### src/rtl/ddma_pkg.sv
// ddma_pkg: shared definitions for the DMA-to-NoC engine.
//   state_t   : engine FSM states (HEADER is only reached when the
//               DDMA_HEADER_EN macro is defined at build time)
//   ST_*      : bit positions inside status_out / irq_out
package ddma_pkg;

  typedef enum logic [2:0] {
    IDLE   = 3'd0,
    FETCH  = 3'd1,
    WAIT   = 3'd2,
    SEND   = 3'd3,
    DONE   = 3'd4,
    HEADER = 3'd5
  } state_t;

  localparam int ST_BUSY    = 0;
  localparam int ST_DONE    = 1;
  localparam int ST_ERROR   = 2;
  localparam int ST_DROPPED = 3;
  localparam int ST_RSVD    = 4;

endpackage

### src/rtl/ddma_serializer.sv
// ddma_serializer: splits one memory word into MEMORY_BUS_WIDTH/FLIT_WIDTH
// flits, least-significant flit first, advancing on each valid/ready
// handshake.
//   clock, reset : rising-edge clock, synchronous active-high reset
//   load         : capture word_in and start presenting its first flit
//   word_in      : memory word to serialize
//   ready        : downstream ready; a flit moves when valid && ready
//   flit         : current flit (held stable while not accepted)
//   valid        : a flit is being presented
//   last         : the presented flit is the final one of the word
module ddma_serializer #(
  parameter int MEMORY_BUS_WIDTH = 32,
  parameter int FLIT_WIDTH       = 16
) (
  input  logic                        clock,
  input  logic                        reset,
  input  logic                        load,
  input  logic [MEMORY_BUS_WIDTH-1:0] word_in,
  input  logic                        ready,
  output logic [FLIT_WIDTH-1:0]       flit,
  output logic                        valid,
  output logic                        last
);

  localparam int NFLITS = MEMORY_BUS_WIDTH / FLIT_WIDTH;
  localparam int CW     = (NFLITS > 1) ? $clog2(NFLITS) : 1;
  localparam logic [CW-1:0] LAST_IDX = CW'(NFLITS - 1);
  localparam logic [CW-1:0] ONE_IDX  = CW'(1);

  logic [MEMORY_BUS_WIDTH-1:0] shift_p0;
  logic [CW-1:0]               idx_p0;
  logic                        vld_p0;

  // Stage p0: shift register; the low flit is always the one on the wire.
  // After the last flit is accepted the register is left untouched so the
  // output does not toggle needlessly while idle.
  always_ff @(posedge clock) begin
    if (reset) begin
      shift_p0 <= '0;
      idx_p0   <= '0;
      vld_p0   <= 1'b0;
    end else if (load) begin
      shift_p0 <= word_in;
      idx_p0   <= '0;
      vld_p0   <= 1'b1;
    end else if (vld_p0 && ready) begin
      if (idx_p0 == LAST_IDX) begin
        vld_p0 <= 1'b0;
      end else begin
        shift_p0 <= shift_p0 >> FLIT_WIDTH;
        idx_p0   <= idx_p0 + ONE_IDX;
      end
    end
  end

  assign flit  = shift_p0[FLIT_WIDTH-1:0];
  assign valid = vld_p0;
  assign last  = (idx_p0 == LAST_IDX);

endmodule

### src/rtl/ddma_engine.sv
// ddma_engine: reads a block of memory words and streams them onto a NoC
// link as flits.
//   clock, reset      : rising-edge clock, synchronous active-high reset
//   addr_in           : word address of the first word (latched on cmd_in)
//   nbytes_in         : transfer length in bytes (latched on cmd_in)
//   cmd_in            : one-cycle start pulse
//   status_out        : {0, dropped, error, done, busy}
//   irq_out           : one-cycle pulses at the done/error/dropped positions
//   mem_addr_out      : memory word read address
//   mem_rd_out        : read strobe, data returns one cycle later
//   mem_data_in       : memory read data
//   flit_out          : NoC flit
//   flit_valid_out    : flit valid
//   flit_ready_in     : NoC ready
// Build option: define DDMA_HEADER_EN to prefix each transfer with one
// header flit carrying the word count (truncated to FLIT_WIDTH bits).
// MEMORY_BUS_WIDTH must be 32 or 64 and a multiple of FLIT_WIDTH.
module ddma_engine
  import ddma_pkg::*;
#(
  parameter int MEMORY_BUS_WIDTH = 32,
  parameter int FLIT_WIDTH       = 16
) (
  input  logic                        clock,
  input  logic                        reset,
  input  logic [MEMORY_BUS_WIDTH-3:0] addr_in,
  input  logic [MEMORY_BUS_WIDTH-3:0] nbytes_in,
  input  logic                        cmd_in,
  output logic [4:0]                  status_out,
  output logic [4:0]                  irq_out,
  output logic [MEMORY_BUS_WIDTH-3:0] mem_addr_out,
  output logic                        mem_rd_out,
  input  logic [MEMORY_BUS_WIDTH-1:0] mem_data_in,
  output logic [FLIT_WIDTH-1:0]       flit_out,
  output logic                        flit_valid_out,
  input  logic                        flit_ready_in
);

  localparam int AW             = MEMORY_BUS_WIDTH - 2;
  localparam int BYTES_PER_WORD = MEMORY_BUS_WIDTH / 8;
  localparam int BSH            = $clog2(BYTES_PER_WORD);
  localparam logic [AW-1:0] ONE_W = AW'(1);

  state_t          state;
  logic [AW-1:0]   addr_q;
  logic [AW-1:0]   words_q;
  logic            busy_q;
  logic            done_q;
  logic            error_q;
  logic            dropped_q;
  logic [4:0]      irq_q;

  logic            len_bad;
  logic [AW-1:0]   words_in;
  logic            ser_load;
  logic            ser_valid;
  logic            ser_last;
  logic            word_done;
  logic [FLIT_WIDTH-1:0] ser_flit;

`ifdef DDMA_HEADER_EN
  logic                  hdr_vld_q;
  logic [FLIT_WIDTH-1:0] hdr_flit_q;

  // Word count as it appears on the wire: low FLIT_WIDTH bits, zero-extended
  // when the flit is wider than the count.
  function automatic logic [FLIT_WIDTH-1:0] hdr_of(input logic [AW-1:0] words);
    logic [AW+FLIT_WIDTH-1:0] ext;
    ext = {{FLIT_WIDTH{1'b0}}, words};
    return ext[FLIT_WIDTH-1:0];
  endfunction
`endif

  // A length is only usable if it is a non-zero whole number of words.
  assign len_bad   = (nbytes_in == '0) || (nbytes_in[BSH-1:0] != '0);
  assign words_in  = nbytes_in >> BSH;
  // Read data is on mem_data_in during WAIT (one cycle after the strobe).
  assign ser_load  = (state == WAIT);
  assign word_done = ser_valid && flit_ready_in && ser_last;

  ddma_serializer #(
    .MEMORY_BUS_WIDTH (MEMORY_BUS_WIDTH),
    .FLIT_WIDTH       (FLIT_WIDTH)
  ) u_serializer (
    .clock   (clock),
    .reset   (reset),
    .load    (ser_load),
    .word_in (mem_data_in),
    .ready   (flit_ready_in),
    .flit    (ser_flit),
    .valid   (ser_valid),
    .last    (ser_last)
  );

  always_ff @(posedge clock) begin
    if (reset) begin
      state        <= IDLE;
      addr_q       <= '0;
      words_q      <= '0;
      busy_q       <= 1'b0;
      done_q       <= 1'b0;
      error_q      <= 1'b0;
      dropped_q    <= 1'b0;
      irq_q        <= '0;
      mem_rd_out   <= 1'b0;
      mem_addr_out <= '0;
`ifdef DDMA_HEADER_EN
      hdr_vld_q    <= 1'b0;
      hdr_flit_q   <= '0;
`endif
    end else begin
      irq_q      <= '0;
      mem_rd_out <= 1'b0;

      // A command arriving while a transfer runs is discarded but reported.
      if (cmd_in && busy_q) begin
        dropped_q          <= 1'b1;
        irq_q[ST_DROPPED]  <= 1'b1;
      end

      case (state)
        IDLE: begin
          if (cmd_in) begin
            done_q    <= 1'b0;
            dropped_q <= 1'b0;
            if (len_bad) begin
              error_q         <= 1'b1;
              irq_q[ST_ERROR] <= 1'b1;
            end else begin
              error_q <= 1'b0;
              busy_q  <= 1'b1;
              addr_q  <= addr_in;
              words_q <= words_in;
`ifdef DDMA_HEADER_EN
              hdr_vld_q  <= 1'b1;
              hdr_flit_q <= hdr_of(words_in);
              state      <= HEADER;
`else
              mem_rd_out   <= 1'b1;
              mem_addr_out <= addr_in;
              state        <= FETCH;
`endif
            end
          end
        end
`ifdef DDMA_HEADER_EN
        HEADER: begin
          if (flit_ready_in) begin
            hdr_vld_q    <= 1'b0;
            mem_rd_out   <= 1'b1;
            mem_addr_out <= addr_q;
            state        <= FETCH;
          end
        end
`endif
        FETCH: state <= WAIT;
        WAIT:  state <= SEND;
        SEND: begin
          if (word_done) begin
            addr_q  <= addr_q + ONE_W;
            words_q <= words_q - ONE_W;
            if (words_q > ONE_W) begin
              mem_rd_out   <= 1'b1;
              mem_addr_out <= addr_q + ONE_W;
              state        <= FETCH;
            end else begin
              state <= DONE;
            end
          end
        end
        DONE: begin
          busy_q         <= 1'b0;
          done_q         <= 1'b1;
          irq_q[ST_DONE] <= 1'b1;
          state          <= IDLE;
        end
        default: state <= IDLE;
      endcase
    end
  end

  assign status_out[ST_BUSY]    = busy_q;
  assign status_out[ST_DONE]    = done_q;
  assign status_out[ST_ERROR]   = error_q;
  assign status_out[ST_DROPPED] = dropped_q;
  assign status_out[ST_RSVD]    = 1'b0;
  assign irq_out                = irq_q;

`ifdef DDMA_HEADER_EN
  assign flit_out       = hdr_vld_q ? hdr_flit_q : ser_flit;
  assign flit_valid_out = hdr_vld_q | ser_valid;
`else
  assign flit_out       = ser_flit;
  assign flit_valid_out = ser_valid;
`endif

endmodule

### config.mk
export PLATFORM = ihp-sg13g2
export DESIGN_NAME = ddma_engine
export DESIGN_NICKNAME = d
export VERILOG_FILES = /design/src/rtl/ddma_pkg.sv /design/src/rtl/ddma_serializer.sv /design/src/rtl/ddma_engine.sv
export SDC_FILE = /design/constraint.sdc
export NUM_CORES = 1
export LEC_CHECK = 0
export BUFFER_PORTS_ARGS = -buffer_cell sg13g2_buf_2
export CORE_MARGIN = 20
export CORE_UTILIZATION = 50
export DETAILED_ROUTE_END_ITERATION = 8
export GPL_TIMING_DRIVEN = 0
export PLACE_DENSITY = 0.71
export SETUP_SLACK_MARGIN = 0.2
export SYNTH_ARGS = -nofsm -noshare
export SYNTH_HDL_FRONTEND = slang
export SYNTH_HIERARCHICAL = 1
export SYNTH_SLANG_ARGS = --single-unit
### constraint.sdc
create_clock -name clock -period 1.8 [get_ports clock]
set_input_delay 0.36 -clock clock [delete_from_list [all_inputs] [get_ports clock]]
set_output_delay 0.36 -clock clock [all_outputs]
set_load 0.01 [all_outputs]
Word-level counts from Yosys, hierarchy flattened
Cells that the tools add are included.
{"block": "classes", "n_addsub": 3, "n_reduce_logical": 21, "n_eq_ne": 9, "n_mux": 39, "bitwise": 2, "magnitude_cmp": 1}
{"op": "2-to-1 mux 30 bit", "n": 8}
{"op": "one-hot mux 30 bit (2 select lines)", "n": 3}
{"op": "2-to-1 mux 32 bit", "n": 3}
{"op": "adder 30 x 1 -> 30 bit, second input constant", "n": 1}
{"op": "> comparator 30 x 1 -> 1 bit, second input constant", "n": 1}
{"op": "zero test 30 bit", "n": 1}
{"op": "subtractor 30 x 1 -> 30 bit, second input constant", "n": 1}
{"op": "2-to-1 mux 1 bit", "n": 17}
{"op": "2-to-1 mux 3 bit", "n": 4}
{"op": "one-hot mux 3 bit (4 select lines)", "n": 1}
{"op": "!= test 2 bit, second input constant", "n": 5}
{"op": "nonzero test 2 bit", "n": 5}
{"op": "AND reduction 2 bit", "n": 4}
{"op": "== test 3 x 2 -> 1 bit, second input constant", "n": 2}
{"op": "one-hot mux 1 bit (2 select lines)", "n": 3}
{"op": "AND reduction 3 bit", "n": 2}
{"op": "AND reduction 5 bit", "n": 1}
{"op": "AND reduction 4 bit", "n": 1}
{"op": "== test 3 x 1 -> 1 bit, second input constant", "n": 1}
{"op": "== test 3 bit, second input constant", "n": 1}
{"op": "logical AND 1 bit", "n": 3}
{"op": "zero test 3 bit", "n": 1}
{"op": "OR reduction 3 bit", "n": 1}
{"op": "NOT 1 bit", "n": 2}
{"op": "3 further kinds", "n": 3}
{"block": "totals", "register_bits": 137, "input_bits": 96}

Logic depth before layout (Yosys ltp)
Gate-level depths: netlist of the first run.
{"block": "logic_depth", "depth_word": 5, "ltp_mapped": 10}

Modules after synthesis
Netlist of the first run, hierarchy kept.
{"module": "ddma_engine", "seq_area_each_um2": 4947.9, "cells_each": 802, "area_each_um2": 11613.6, "instances": 1}
{"module": "ddma_serializer", "seq_area_each_um2": 1665.6, "cells_each": 189, "area_each_um2": 3154.6, "instances": 1}

Least setup slack after synthesis of the first run
Ideal clock, no wire load.
{"block": "synth_path", "kind": "in2reg", "start": "input port nbytes_in[6]", "end": "register addr_q[29]", "t_arrival_ps": 1306, "required_time_ps": 1678, "path_buffers": 2, "stages": 7, "slack_ps": 373, "path_cell_list": "nor4_1 -> and4_1 -> a21oi_2 -> nor2_1 -> buf_2 -> buf_2 -> mux2_1"}
{"block": "synth_via", "elab_chain_cells": 4}
{"element": "start, declared", "line_no": "ddma_engine.sv:27", "rtl": "input logic [MEMORY_BUS_WIDTH-3:0] nbytes_in,"}
{"element": "zero test 30 bit", "line_no": "ddma_engine.sv:75", "rtl": "assign len_bad = (nbytes_in == '0) || (nbytes_in[BSH-1:0] != '0);"}
{"element": "logical OR 1 bit", "line_no": "ddma_engine.sv:75"}
{"element": "!= test 2 bit (no source line)"}
{"element": "AND reduction 4 bit (no source line)"}
{"element": "end signal, assigned", "line_no": "ddma_engine.sv:132", "rtl": "addr_q <= addr_in;"}
{"element": "end signal, assigned", "line_no": "ddma_engine.sv:160", "rtl": "addr_q <= addr_q + ONE_W;"}
{"element": "end, declared", "line_no": "ddma_engine.sv:45", "rtl": "logic [AW-1:0] addr_q;"}
No other way between the ends.
A chain may end at the register's enable or synchronous reset.

Final worst setup path of the first run
{"block": "layout_path", "start": "register words_q[11]", "end": "register state[0]"}
{"block": "layout_via", "elab_chain_cells": 4}
{"element": "start, declared", "line_no": "ddma_engine.sv:46", "rtl": "logic [AW-1:0] words_q;"}
{"element": "start signal, assigned", "line_no": "ddma_engine.sv:133", "rtl": "words_q <= words_in;"}
{"element": "start signal, assigned", "line_no": "ddma_engine.sv:161", "rtl": "words_q <= words_q - ONE_W;"}
{"element": "> comparator 30 x 1 -> 1 bit", "line_no": "ddma_engine.sv:162", "rtl": "if (words_q > ONE_W) begin"}
{"element": "2-to-1 mux 3 bit", "line_no": "ddma_engine.sv:162"}
{"element": "2-to-1 mux 3 bit", "line_no": "ddma_engine.sv:159", "rtl": "if (word_done) begin"}
{"element": "one-hot mux 3 bit (4 select lines)", "line_no": "ddma_engine.sv:121", "rtl": "case (state)"}
{"element": "end signal, assigned", "line_no": "ddma_engine.sv:157", "rtl": "WAIT: state <= SEND;"}
{"element": "end signal, assigned", "line_no": "ddma_engine.sv:165", "rtl": "state <= FETCH;"}
{"element": "end signal, assigned", "line_no": "ddma_engine.sv:167", "rtl": "state <= DONE;"}
{"element": "end, declared", "line_no": "ddma_engine.sv:44", "rtl": "state_t state;"}
No other way between the ends. The select of a mux whose other input is x is not followed.

==> impl_metrics.prom, run 1 <==
# TYPE chip_impl_metric gauge
chip_impl_info{name="run_status",value="finished with violations"} 1
chip_impl_info{name="failing_checks",value="max-fanout violations, negative setup slack"} 1
chip_impl_metric{name="critical_path_maximum_fanout",unit=""} 2
chip_impl_metric{name="timing.final.crit_period",unit="ps"} 1830
chip_impl_metric{name="ctsHoldBuffers",unit=""} 0
chip_impl_metric{name="clock_sinks",unit=""} 135
chip_impl_info{name="synth.top_cells.by_count",value="nand2_1, dfrbpq_1, a21oi_1"} 1
chip_impl_metric{name="timing.final.max_slew_violations",unit=""} 0
chip_impl_metric{name="first_iter_violations",unit=""} 670
chip_impl_metric{name="final-hold-violation-count",unit=""} 0
chip_impl_metric{name="grt_overflow_total",unit=""} 0
chip_impl_metric{name="area.growth.synth_to_final",unit="%"} 36.7
chip_impl_metric{name="netlist.area_leader.share",unit="%"} 44.8
chip_impl_metric{name="floorplan.rows",unit=""} 44
chip_impl_metric{name="power.density_cell_area",unit="nW/um^2"} 445
chip_impl_metric{name="filler_instances",unit=""} 1399
chip_impl_metric{name="core_region_area",unit="sq um"} 28500
chip_impl_info{name="start_to_end_type_of_the_worst_setup_path",value="register to register"} 1
chip_impl_metric{name="worst_setup_hold_path_clk_slew",unit="ps"} 30
chip_impl_info{name="post-synth-top-count-cell",value="nand2_1"} 1
chip_impl_metric{name="fp.dieW",unit="um"} 212
chip_impl_metric{name="place.detailed.hpwl",unit="mm"} 30.7
chip_impl_metric{name="avg_synthesized_cell_area",unit="sq um"} 14.9
chip_impl_info{name="ys.flop_type",value="dfrbpq_1"} 1
chip_impl_metric{name="setup_slack_reg_to_reg",unit="ps"} -30
chip_impl_info{name="cp-end-kind",value="register"} 1
chip_impl_metric{name="clock_tree.buffer_depth",unit=""} 3
chip_impl_metric{name="buffer_ports.inserted",unit=""} 149
chip_impl_metric{name="start_util",unit="%"} 51.8
chip_impl_metric{name="timing.hold.ws",unit="ps"} 170
chip_impl_info{name="synth.top_cells.by_area",value="dfrbpq_1, nand2_1, a21oi_1, o21ai_1, nor2b_1"} 1
chip_impl_metric{name="timing_worst_slew_pin_value",unit="ps"} 347
chip_impl_metric{name="crit_path_dat",unit="ps"} 2080
chip_impl_metric{name="design.die.area",unit="sq um"} 44900
chip_impl_info{name="regToRegStartpoint",value="words_q[11]"} 1
chip_impl_metric{name="grt_first_pass_wirelength",unit="mm"} 59.1
chip_impl_metric{name="finalClockSkew",unit="ps"} 4.71
chip_impl_metric{name="nets",unit=""} 1544
chip_impl_metric{name="dieHeight",unit="um"} 212
chip_impl_metric{name="boundaryPins",unit=""} 154
chip_impl_metric{name="grt.total_usage",unit="%"} 11.5
chip_impl_metric{name="crit_required",unit="ps"} 2050
chip_impl_metric{name="mappedNetlistArea",unit="sq um"} 14800
chip_impl_metric{name="timing.slew.headroom",unit="%"} 86.2
chip_impl_metric{name="vias_per_cell",unit=""} 5.99
chip_impl_info{name="clock-root-buffer",value="buf_8"} 1
chip_impl_metric{name="synth.yosys.seq_area_share",unit="%"} 44.8
chip_impl_info{name="hold_path_startpoint",value="mem_data_in[7]"} 1
chip_impl_info{name="crit_path_start_kind",value="register"} 1
chip_impl_metric{name="depth_of_the_worst_register_to_register_path",unit=""} 16
chip_impl_metric{name="static-leakage-power",unit="nW"} 651
chip_impl_metric{name="max_freq",unit="MHz"} 546
chip_impl_metric{name="clk_latency",unit="ps"} 370
chip_impl_metric{name="hold_depth",unit=""} 3
chip_impl_info{name="rsz0062_at_grt",value="yes"} 1
chip_impl_info{name="cts_tree",value="built"} 1
chip_impl_metric{name="finalWorstSetupSlack",unit="ps"} -32.5
chip_impl_info{name="class_of_the_tightest_hold_or_removal_check",value="input pin to register"} 1
chip_impl_metric{name="first_global_vias",unit=""} 8485
chip_impl_metric{name="min_period_over_period",unit="%"} 102
chip_impl_metric{name="place.gp.congestion",unit=""} 0.561
chip_impl_info{name="holdPathEnd",value="u_serializer/shift_p0[7]"} 1
chip_impl_metric{name="largest_vdd_supply_drop",unit="mV"} 17.0
chip_impl_metric{name="detail_route.wl_per_cell",unit="um"} 27.6
chip_impl_metric{name="grt_max_degree",unit=""} 17
chip_impl_metric{name="max-cap-violations",unit=""} 0
chip_impl_metric{name="yosys_register_bits",unit=""} 135
chip_impl_metric{name="setup_tns",unit="ps"} -32.5
chip_impl_metric{name="via_count",unit=""} 8707
chip_impl_metric{name="fanout_violations",unit=""} 1
chip_impl_metric{name="pre_cts_ws",unit="ps"} -470
chip_impl_metric{name="setup_viol",unit=""} 1
chip_impl_metric{name="drt_drc_violations_left",unit=""} 0
chip_impl_metric{name="cts_inserted_buffers",unit=""} 49
chip_impl_metric{name="floorplan.tapcells",unit=""} 0
chip_impl_metric{name="drt_pre_antenna_iters",unit=""} 4
chip_impl_metric{name="antenna_found_initial",unit=""} 0
chip_impl_metric{name="yosys_warnings",unit=""} 4
chip_impl_metric{name="htree_levels",unit=""} 5
chip_impl_info{name="synth_top_cell_by_area",value="dfrbpq_1"} 1
chip_impl_info{name="regToRegEndpoint",value="state[0]"} 1
chip_impl_metric{name="final_layout_size_suffix_gt1_share",unit="%"} 24.6
chip_impl_metric{name="detail_route.wirelength",unit="mm"} 40.1
chip_impl_metric{name="synth.distinct_cells",unit=""} 37
chip_impl_metric{name="num_antenna_cells",unit=""} 0
chip_impl_metric{name="detail-route-antenna-nets",unit=""} 0
chip_impl_metric{name="synth_cells",unit=""} 991
## cells by family (layout without fill, tap and decap cells)
logic type	count (synthesis)	count (layout)	share of synthesized area [%]
AO/OA/AOI/OAI	230	230	15.4
XOR/XNOR	16	16	1.57
buffers and inverters	135	462	8.42
flip-flops	135	135	44.8
multiplexers	10	10	1.23
other	3	138	0.147
AND/OR/NAND/NOR	462	462	28.4
## where the power goes
part           switching, mW  internal (mW)
sequential            0.0589           4.23
combinational          0.499          0.403
clock                   1.14           2.64
## layout make-up
cell class | count | area, sq um | area share, %
tie | 138 | 1000 | 4.96
inverter | 23 | 125 | 0.620
timing repair buffer | 271 | 2660 | 13.2
sequential | 135 | 6630 | 32.8
clock inverter | 7 | 38.1 | 0.189
clock buffer | 49 | 1500 | 7.45
buffer | 112 | 1200 | 5.92
multi-input combinational | 718 | 7040 | 34.9
## flip-flops by register name (all words and copies together), names as in the netlist, 3 cells and up
register               count
u_serializer/shift_p0     32
addr_q                    30
mem_addr_out              30
words_q                   30
irq_out                    3
state                      3
## critical path: stages, from the launching register on
cell and delay, ps:
dfrbpq_2 180, or4_1 250, nor4_2 160, nand4_1 170, buf_1 110, buf_1 80, buf_1 70, buf_1 70
buf_1 70, buf_1 60, buf_1 60, buf_1 60, buf_1 60, buf_1 60, or2_2 120, a22oi_1 80
nor2_1 40
## cells in the final DEF (no fill, tap or decap), types with 8 or more instances in the layout
cell      count
a21oi_1      83
a21oi_2      12
a221oi_1     20
a22oi_1      26
and2_1       15
and4_1        8
buf_1       144
buf_16       23
buf_2       190
buf_4        24
buf_8        51
dfrbpq_1    128
inv_1        30
mux2_1       10
nand2_1     131
nand2_2      28
nand3_1      37
nand4_1      12
nor2_1       56
nor2b_1      57
nor3_1       41
nor4_1       17
nor4_2       14
o21ai_1      82
or2_1        11
tiehi       135
xnor2_1      11
## per-stage QoR
stage	utilization (%)	instance area [sq um]	total power, mW	instances
after detailed placement	61.7	17600	5.08	1341
after global routing	70.9	20200	9.23	1453
final	70.9	20200	8.98	1453
after CTS	68.3	19500	8.89	1419
after floorplan	-	15700	4.78	1126
after global placement	60.0	17100	5.04	1275
## what timing repair did
item / 4_1_cts / 5_1_grt
gates resized for setup: 52 / 81
setup endpoints to repair: 85 / 99
pin swaps: 12 / 34
setup buffers: 22 / 34
## routing by layer
metal	wire length [um]	GRT usage (%)	share of wire (%)
Metal4	2450	0.355	6.1
Metal3	17400	18.4	43
Metal2	20200	28.3	50
Metal5	44	0	0.11
## worst max-delay path by stage
stage / from / to / slack, ps / cells after the start
2_1_floorplan: nbytes_in[6] / addr_q[29] / 370 / 7
5_1_grt: words_q[10] / state[0] / -140 / 16
3_5_place_dp: nbytes_in[2] / mem_addr_out[23] / -470 / 11
3_3_place_gp: nbytes_in[2] / words_q[17] / -100 / 9
4_1_cts: words_q[11] / state[0] / 40 / 16
6_report: words_q[11] / state[0] / -30 / 16
Power figures use the tool's default switching activity.
==> run 2, diff against run 1 <==
Clock period 1.8 ns to 1.7 ns, I/O delays scaled along.
==> run 2 against run 1 <==
Effect of this change: the flow still finishes with violations (max-fanout violations, negative setup slack); sequential power increased by 6.1%; critical path depth unchanged; global-route usage increased by 0.26 points; power increased by 5.9%; die area stayed put; clock skew is 1.3 ps higher; utilization increased by 2.1 points; wire length increased by 3.1%; setup slack got worse by 100 ps; clock-buffer cell count stayed put; non-clock buffer count up 13; largest cell class unchanged; highest routed layer unchanged.
==> impl_metrics.prom, run 2 (same netlist as run 1, synthesis figures left out) <==
# TYPE chip_impl_metric gauge
chip_impl_info{name="run_status",value="finished with violations"} 1
chip_impl_info{name="failing_checks",value="max-fanout violations, negative setup slack"} 1
chip_impl_metric{name="detail-route-antenna-nets",unit=""} 0
chip_impl_metric{name="grt_first_pass_wirelength",unit="mm"} 60.2
chip_impl_metric{name="fin_cells",unit=""} 1466
chip_impl_metric{name="filler_instances",unit=""} 1318
chip_impl_info{name="timing.critical_path.cells",value="or4_1, nor4_2, nand4_1, buf_1, buf_1, buf_1, buf_1, buf_1, buf_1, buf_1, buf_1, buf_1, buf_1, or2_2, a22oi_1, nor2_1"} 1
chip_impl_metric{name="power.density_cell_area",unit="nW/um^2"} 457
chip_impl_metric{name="boundaryPins",unit=""} 154
chip_impl_metric{name="finish.instance_area",unit="sq um"} 20800
chip_impl_metric{name="cts_inserted_buffers",unit=""} 49
chip_impl_metric{name="min_period_over_period",unit="%"} 108
chip_impl_metric{name="area.growth.synth_to_final",unit="%"} 40.9
chip_impl_metric{name="antenna_found_initial",unit=""} 0
chip_impl_metric{name="grtUsagemetal4",unit="%"} 0.592
chip_impl_info{name="regToRegEndpoint",value="state[0]"} 1
chip_impl_metric{name="ctsHoldBuffers",unit=""} 0
chip_impl_metric{name="timing.final.crit_period",unit="ps"} 1840
chip_impl_metric{name="buffer_ports.inserted",unit=""} 149
chip_impl_metric{name="pre_cts_ws",unit="ps"} -562
chip_impl_metric{name="grt_overflow_total",unit=""} 0
chip_impl_metric{name="finalWorstSetupSlack",unit="ps"} -136
chip_impl_metric{name="critical_path_maximum_fanout",unit=""} 2
chip_impl_metric{name="groute.layer.metal3.usage",unit="%"} 18.7
chip_impl_info{name="clock-root-buffer",value="buf_8"} 1
chip_impl_info{name="hold_path_startpoint",value="mem_data_in[7]"} 1
chip_impl_info{name="regToRegStartpoint",value="words_q[11]"} 1
chip_impl_metric{name="floorplan.rows",unit=""} 44
chip_impl_info{name="cts_tree",value="built"} 1
chip_impl_metric{name="seq_area",unit="sq um"} 6630
chip_impl_metric{name="design_power_total",unit="mW"} 9.51
chip_impl_info{name="holdPathEnd",value="u_serializer/shift_p0[7]"} 1
chip_impl_info{name="timing.critical_path.mode_cell",value="buf_1"} 1
chip_impl_metric{name="final-hold-violation-count",unit=""} 0
chip_impl_metric{name="cp_slowest_stage_delay",unit="ps"} 250
chip_impl_metric{name="dpl-instance-area",unit="sq um"} 17600
chip_impl_metric{name="place.gp.congestion",unit=""} 0.561
chip_impl_info{name="cp-end-kind",value="register"} 1
chip_impl_metric{name="floorplan.tapcells",unit=""} 0
chip_impl_metric{name="final_layout_size_suffix_gt1_share",unit="%"} 25.0
chip_impl_metric{name="timing_worst_slew_pin_value",unit="ps"} 328
chip_impl_info{name="final_cell_mix",value="buf_2, buf_1, nand2_1, tiehi, dfrbpq_1"} 1
chip_impl_info{name="mostFrequentLayoutCell",value="buf_2"} 1
chip_impl_info{name="largest_register",value="u_serializer/shift_p0"} 1
chip_impl_info{name="start_to_end_type_of_the_worst_setup_path",value="register to register"} 1
chip_impl_metric{name="setup_tns",unit="ps"} -559
chip_impl_metric{name="largest_vdd_supply_drop",unit="mV"} 6.12
chip_impl_metric{name="detail_route.wl_per_cell",unit="um"} 28.2
chip_impl_metric{name="clock_tree.buffer_depth",unit=""} 3
chip_impl_metric{name="hold_depth",unit=""} 3
chip_impl_metric{name="nets",unit=""} 1557
chip_impl_metric{name="clk_latency",unit="ps"} 370
chip_impl_metric{name="fanout_violations",unit=""} 1
chip_impl_metric{name="setup_viol",unit=""} 17
chip_impl_metric{name="grt.total_usage",unit="%"} 11.7
chip_impl_info{name="rsz0062_at_grt",value="yes"} 1
chip_impl_metric{name="place.detailed.hpwl",unit="mm"} 30.7
chip_impl_metric{name="htree_levels",unit=""} 5
chip_impl_info{name="busiest_layer",value="Metal2"} 1
chip_impl_metric{name="design.die.area",unit="sq um"} 44900
chip_impl_metric{name="dieHeight",unit="um"} 212
chip_impl_metric{name="first_iter_violations",unit=""} 526
chip_impl_metric{name="timing.final.max_slew_violations",unit=""} 0
chip_impl_metric{name="max_freq",unit="MHz"} 545
chip_impl_metric{name="grt_max_degree",unit=""} 17
chip_impl_metric{name="static-leakage-power",unit="nW"} 635
chip_impl_metric{name="vias_per_cell",unit=""} 6.01
chip_impl_metric{name="timing.slew.headroom",unit="%"} 86.9
chip_impl_metric{name="via_count",unit=""} 8806
chip_impl_metric{name="core_region_area",unit="sq um"} 28500
chip_impl_info{name="critical-path-slowest-cell",value="or4_1"} 1
chip_impl_info{name="crit_path_start_kind",value="register"} 1
chip_impl_metric{name="first_global_vias",unit=""} 8607
chip_impl_metric{name="crit_required",unit="ps"} 1950
chip_impl_metric{name="drt_drc_violations_left",unit=""} 0
chip_impl_metric{name="crit_path_dat",unit="ps"} 2080
chip_impl_metric{name="start_util",unit="%"} 51.8
chip_impl_metric{name="setup_slack_reg_to_reg",unit="ps"} -140
chip_impl_metric{name="num_antenna_cells",unit=""} 0
chip_impl_metric{name="drt_pre_antenna_iters",unit=""} 5
chip_impl_metric{name="globalRoutemetal2Util",unit="%"} 28.9
chip_impl_metric{name="crit_buf_inv",unit=""} 10
chip_impl_metric{name="worst_setup_hold_path_clk_slew",unit="ps"} 30
chip_impl_metric{name="fp.dieW",unit="um"} 212
chip_impl_metric{name="finalClockSkew",unit="ps"} 6.04
chip_impl_metric{name="largest_register_ffs",unit=""} 32
chip_impl_metric{name="depth_of_the_worst_register_to_register_path",unit=""} 16
chip_impl_info{name="kind_of_cell_adding_the_most_delay_to_the_critical_path",value="simple AND/OR/NAND/NOR gates"} 1
chip_impl_metric{name="multi_input_area",unit="sq um"} 7020
chip_impl_metric{name="numPlacedInstances",unit=""} 1341
chip_impl_metric{name="detail_route.wirelength",unit="mm"} 41.3
chip_impl_metric{name="max-cap-violations",unit=""} 0
chip_impl_info{name="class_of_the_tightest_hold_or_removal_check",value="input pin to register"} 1
chip_impl_metric{name="clock_sinks",unit=""} 135
[run 2: final cells by class]
cell class              instances  area share (%)
plain buffers                 112            6.88
clock buffers                  49            7.23
clock inverters                 7           0.183
inverters                      23           0.602
multi-input cells             718            33.7
flip-flops and latches        135            31.9
tie cells                     138            4.81
repair buffers                284            14.7
[run 2: per-stage QoR]
stage / utilization (%) / hold slack, ps
4_1_cts: 70.1 / 126
3_3_place_gp: 60.0 / 274
2_1_floorplan: - / 261
5_1_grt: 73.0 / 118
3_5_place_dp: 61.7 / 277
6_report: 73.0 / 151
[run 2: worst max-delay path by stage]
stage / startpoint / to / slack [ps] / cells past startpoint
3_3_place_gp: nbytes_in[2] / words_q[17] / -180 / 9
3_5_place_dp: words_q[9] / mem_addr_out[23] / -560 / 10
4_1_cts: words_q[11] / state[0] / -60 / 16
5_1_grt: words_q[11] / state[0] / -230 / 16
2_1_floorplan: nbytes_in[6] / addr_q[29] / 290 / 7
6_report: words_q[11] / state[0] / -140 / 16
[run 2: layer usage]
layer,wire length [um],vias to the layer above
Metal4,2820,11
Metal2,20800,4035
Metal3,17600,417
Metal5,94,-
Metal1,-,4343
[run 2: worst min-delay path, stage by stage]
cell and delay [ps]:
buf_2 60, nor2b_1 50, nor3_1 30
[run 2: power breakdown]
group | switching [mW] | internal [mW]
combinational | 0.529 | 0.433
clock | 1.21 | 2.80
sequential | 0.0632 | 4.48
[run 2: what timing repair did]
action                                  4_1_cts  5_1_grt
pin swaps                                    25       40
resized for setup                            92       84
setup buffers                                47       22
endpoints found under the setup margin       89      110
==> run 3, diff against run 2 <==
Settings changed: RECOVER_POWER from default to 50.
==> run 3 against run 2 <==
Effect of this change: the run still ends with max-fanout violations, negative setup slack unresolved; fmax shrank 0.34%; clock-buffer cell count is the same; sequential share of layout area grew 0.27 points; clock power is essentially flat; cell area shrank 0.83%; critical endpoint unchanged; highest routed layer unchanged.
==> impl_metrics.prom, run 3 (same netlist as run 1, synthesis figures left out) <==
# TYPE chip_impl_metric gauge
chip_impl_metric{name="final_layout_size_suffix_gt1_share",unit="%"} 20.4
chip_impl_metric{name="pwr-share-clk",unit="%"} 42.2
chip_impl_metric{name="setup_tns",unit="ps"} -728
chip_impl_metric{name="clk_latency",unit="ps"} 370
chip_impl_metric{name="place.detailed.hpwl",unit="mm"} 30.7
chip_impl_metric{name="comb_power_share",unit="%"} 9.9
chip_impl_metric{name="core_region_area",unit="sq um"} 28500
chip_impl_info{name="crit_path_start_kind",value="register"} 1
chip_impl_info{name="cts_tree",value="built"} 1
chip_impl_metric{name="first_iter_violations",unit=""} 559
chip_impl_metric{name="fanout_violations",unit=""} 1
chip_impl_info{name="mostFrequentLayoutCell",value="buf_1"} 1
chip_impl_info{name="largest_register",value="u_serializer/shift_p0"} 1
chip_impl_metric{name="num_antenna_cells",unit=""} 0
chip_impl_metric{name="p_switching",unit="mW"} 1.79
chip_impl_metric{name="first_global_vias",unit=""} 8607
chip_impl_metric{name="largest_vdd_supply_drop",unit="mV"} 6.24
chip_impl_info{name="class_of_the_tightest_hold_or_removal_check",value="input pin to register"} 1
chip_impl_metric{name="largest_register_ffs",unit=""} 32
chip_impl_metric{name="buffer_ports.inserted",unit=""} 149
chip_impl_metric{name="grt_max_degree",unit=""} 17
chip_impl_metric{name="detail_route.wl_per_cell",unit="um"} 28.1
chip_impl_metric{name="htree_levels",unit=""} 5
chip_impl_metric{name="worst_setup_hold_path_clk_slew",unit="ps"} 30
chip_impl_metric{name="cts_inserted_buffers",unit=""} 49
chip_impl_metric{name="seq_area",unit="sq um"} 6630
chip_impl_metric{name="area.growth.synth_to_final",unit="%"} 39.7
chip_impl_metric{name="ctsHoldBuffers",unit=""} 0
chip_impl_metric{name="power.density_cell_area",unit="nW/um^2"} 460
chip_impl_metric{name="floorplan.rows",unit=""} 44
chip_impl_metric{name="pre_cts_ws",unit="ps"} -562
chip_impl_metric{name="fp.dieW",unit="um"} 212
chip_impl_metric{name="max_freq",unit="MHz"} 543
chip_impl_metric{name="design_power_total",unit="mW"} 9.49
chip_impl_metric{name="crit_required",unit="ps"} 1950
chip_impl_metric{name="detail-route-antenna-nets",unit=""} 0
chip_impl_metric{name="max-cap-violations",unit=""} 0
chip_impl_metric{name="timing.final.max_slew_violations",unit=""} 0
chip_impl_metric{name="boundaryPins",unit=""} 154
chip_impl_metric{name="drt_pre_antenna_iters",unit=""} 5
chip_impl_metric{name="design.die.area",unit="sq um"} 44900
chip_impl_metric{name="min_period_over_period",unit="%"} 108
chip_impl_metric{name="grt.total_usage",unit="%"} 11.7
chip_impl_metric{name="vias_per_cell",unit=""} 6.01
chip_impl_info{name="failing_checks",value="max-fanout violations, negative setup slack"} 1
chip_impl_metric{name="crit_path_dat",unit="ps"} 2090
chip_impl_metric{name="clock_tree.buffer_depth",unit=""} 3
chip_impl_metric{name="start_util",unit="%"} 51.8
chip_impl_metric{name="timing.hold.ws",unit="ps"} 150
chip_impl_metric{name="dieHeight",unit="um"} 212
chip_impl_metric{name="nets",unit=""} 1557
chip_impl_info{name="rsz0062_at_grt",value="yes"} 1
chip_impl_metric{name="p_int",unit="mW"} 7.70
chip_impl_info{name="start_to_end_type_of_the_worst_setup_path",value="register to register"} 1
chip_impl_metric{name="drt_drc_violations_left",unit=""} 0
chip_impl_info{name="clock-root-buffer",value="buf_8"} 1
chip_impl_info{name="cp-end-kind",value="register"} 1
chip_impl_metric{name="multi_input_area",unit="sq um"} 7010
chip_impl_metric{name="critical_path_maximum_fanout",unit=""} 2
chip_impl_metric{name="static-leakage-power",unit="nW"} 634
chip_impl_metric{name="timing.slew.headroom",unit="%"} 86.3
chip_impl_metric{name="setup_viol",unit=""} 21
chip_impl_metric{name="clock_sinks",unit=""} 135
chip_impl_info{name="final_cell_mix",value="buf_1, nand2_1, tiehi, buf_2, dfrbpq_1"} 1
chip_impl_metric{name="final-hold-violation-count",unit=""} 0
chip_impl_metric{name="grt_overflow_total",unit=""} 0
chip_impl_metric{name="filler_instances",unit=""} 1357
chip_impl_metric{name="grt_first_pass_wirelength",unit="mm"} 60.2
chip_impl_metric{name="sw_frac_of_total",unit="%"} 18.9
chip_impl_metric{name="power.sequential.fraction",unit="%"} 47.9
chip_impl_metric{name="via_count",unit=""} 8814
chip_impl_metric{name="final_core_util",unit="%"} 72.4
chip_impl_metric{name="timing.final.crit_period",unit="ps"} 1840
chip_impl_metric{name="detail_route.wirelength",unit="mm"} 41.1
chip_impl_metric{name="finalWorstSetupSlack",unit="ps"} -142
chip_impl_metric{name="antenna_found_initial",unit=""} 0
chip_impl_metric{name="floorplan.tapcells",unit=""} 0
chip_impl_info{name="run_status",value="finished with violations"} 1
chip_impl_metric{name="timing_worst_slew_pin_value",unit="ps"} 343
chip_impl_metric{name="finalClockSkew",unit="ps"} 5.45
chip_impl_metric{name="place.gp.congestion",unit=""} 0.561
==> run 3: changes by cell type in the layout (fill, tap and decap cells not counted), moves of 2 or more <==
cell | before | now
buf_2 | 186 | 125
nor2_2 | 5 | 3
buf_8 | 63 | 60
nor2_1 | 55 | 57
buf_1 | 144 | 208
==> run 3: worst max-delay path, stage by stage (launching register included) <==
cell and delay (ps):
dfrbpq_2 180, or4_1 250, nor4_2 160, nand4_1 200, buf_1 110, buf_1 60
buf_1 60, buf_1 70, buf_1 70, buf_1 60, buf_1 60, buf_1 60
buf_1 60, buf_1 60, or2_2 120, a22oi_1 90, nor2_1 40
==> run 3: through the flow <==
step           area [sq um]  cells
5_1_grt               20600   1466
6_report              20600   1466
3_5_place_dp          17600   1341
4_1_cts               20000   1444
3_3_place_gp          17100   1275
2_1_floorplan         15700   1126
==> run 3: routing by layer <==
metal	track usage, %	wire length (um)
Metal4	0.592	3100
Metal3	18.7	17500
Metal5	0	98
Metal2	28.9	20400
==> run 3: path summary, 6_finish.rpt <==
check | from | end | slack (ps) | cells after the start
worst max register to register | words_q[11] | state[0] | -140 | 16
worst min-delay path | mem_data_in[9] | u_serializer/shift_p0[9] | 150 | 3
worst min register to register | dropped_q | dropped_q | 280 | 2
worst max-delay path | words_q[11] | state[0] | -140 | 16
==> run 3: power groups by stage <==
stage	logic (mW)	registers, mW	clock network [mW]
after detailed placement	0.805	4.58	0
after floorplan	0.494	4.56	0
after CTS	0.879	4.54	4.01
after global placement	0.760	4.57	0
after global routing	1.02	4.56	4.18
final	0.939	4.55	4.00
==> run 3: cell type report <==
type                            count  share of cell area (%)
Multi-Input combinational cell    718                    34.0
Sequential cell                   135                    32.1
Timing Repair Buffer              284                    14.2
Clock buffer                       49                    7.29
Buffer                            112                    6.75
Tie cell                          138                    4.85
Inverter                           23                   0.607
Clock inverter                      7                   0.185
==> run 3: what timing repair did <==
action                     in CTS  in global routing
gates resized for setup        92                 84
pin swaps                      25                 40
setup buffers                  47                 22
setup endpoints to repair      89                110
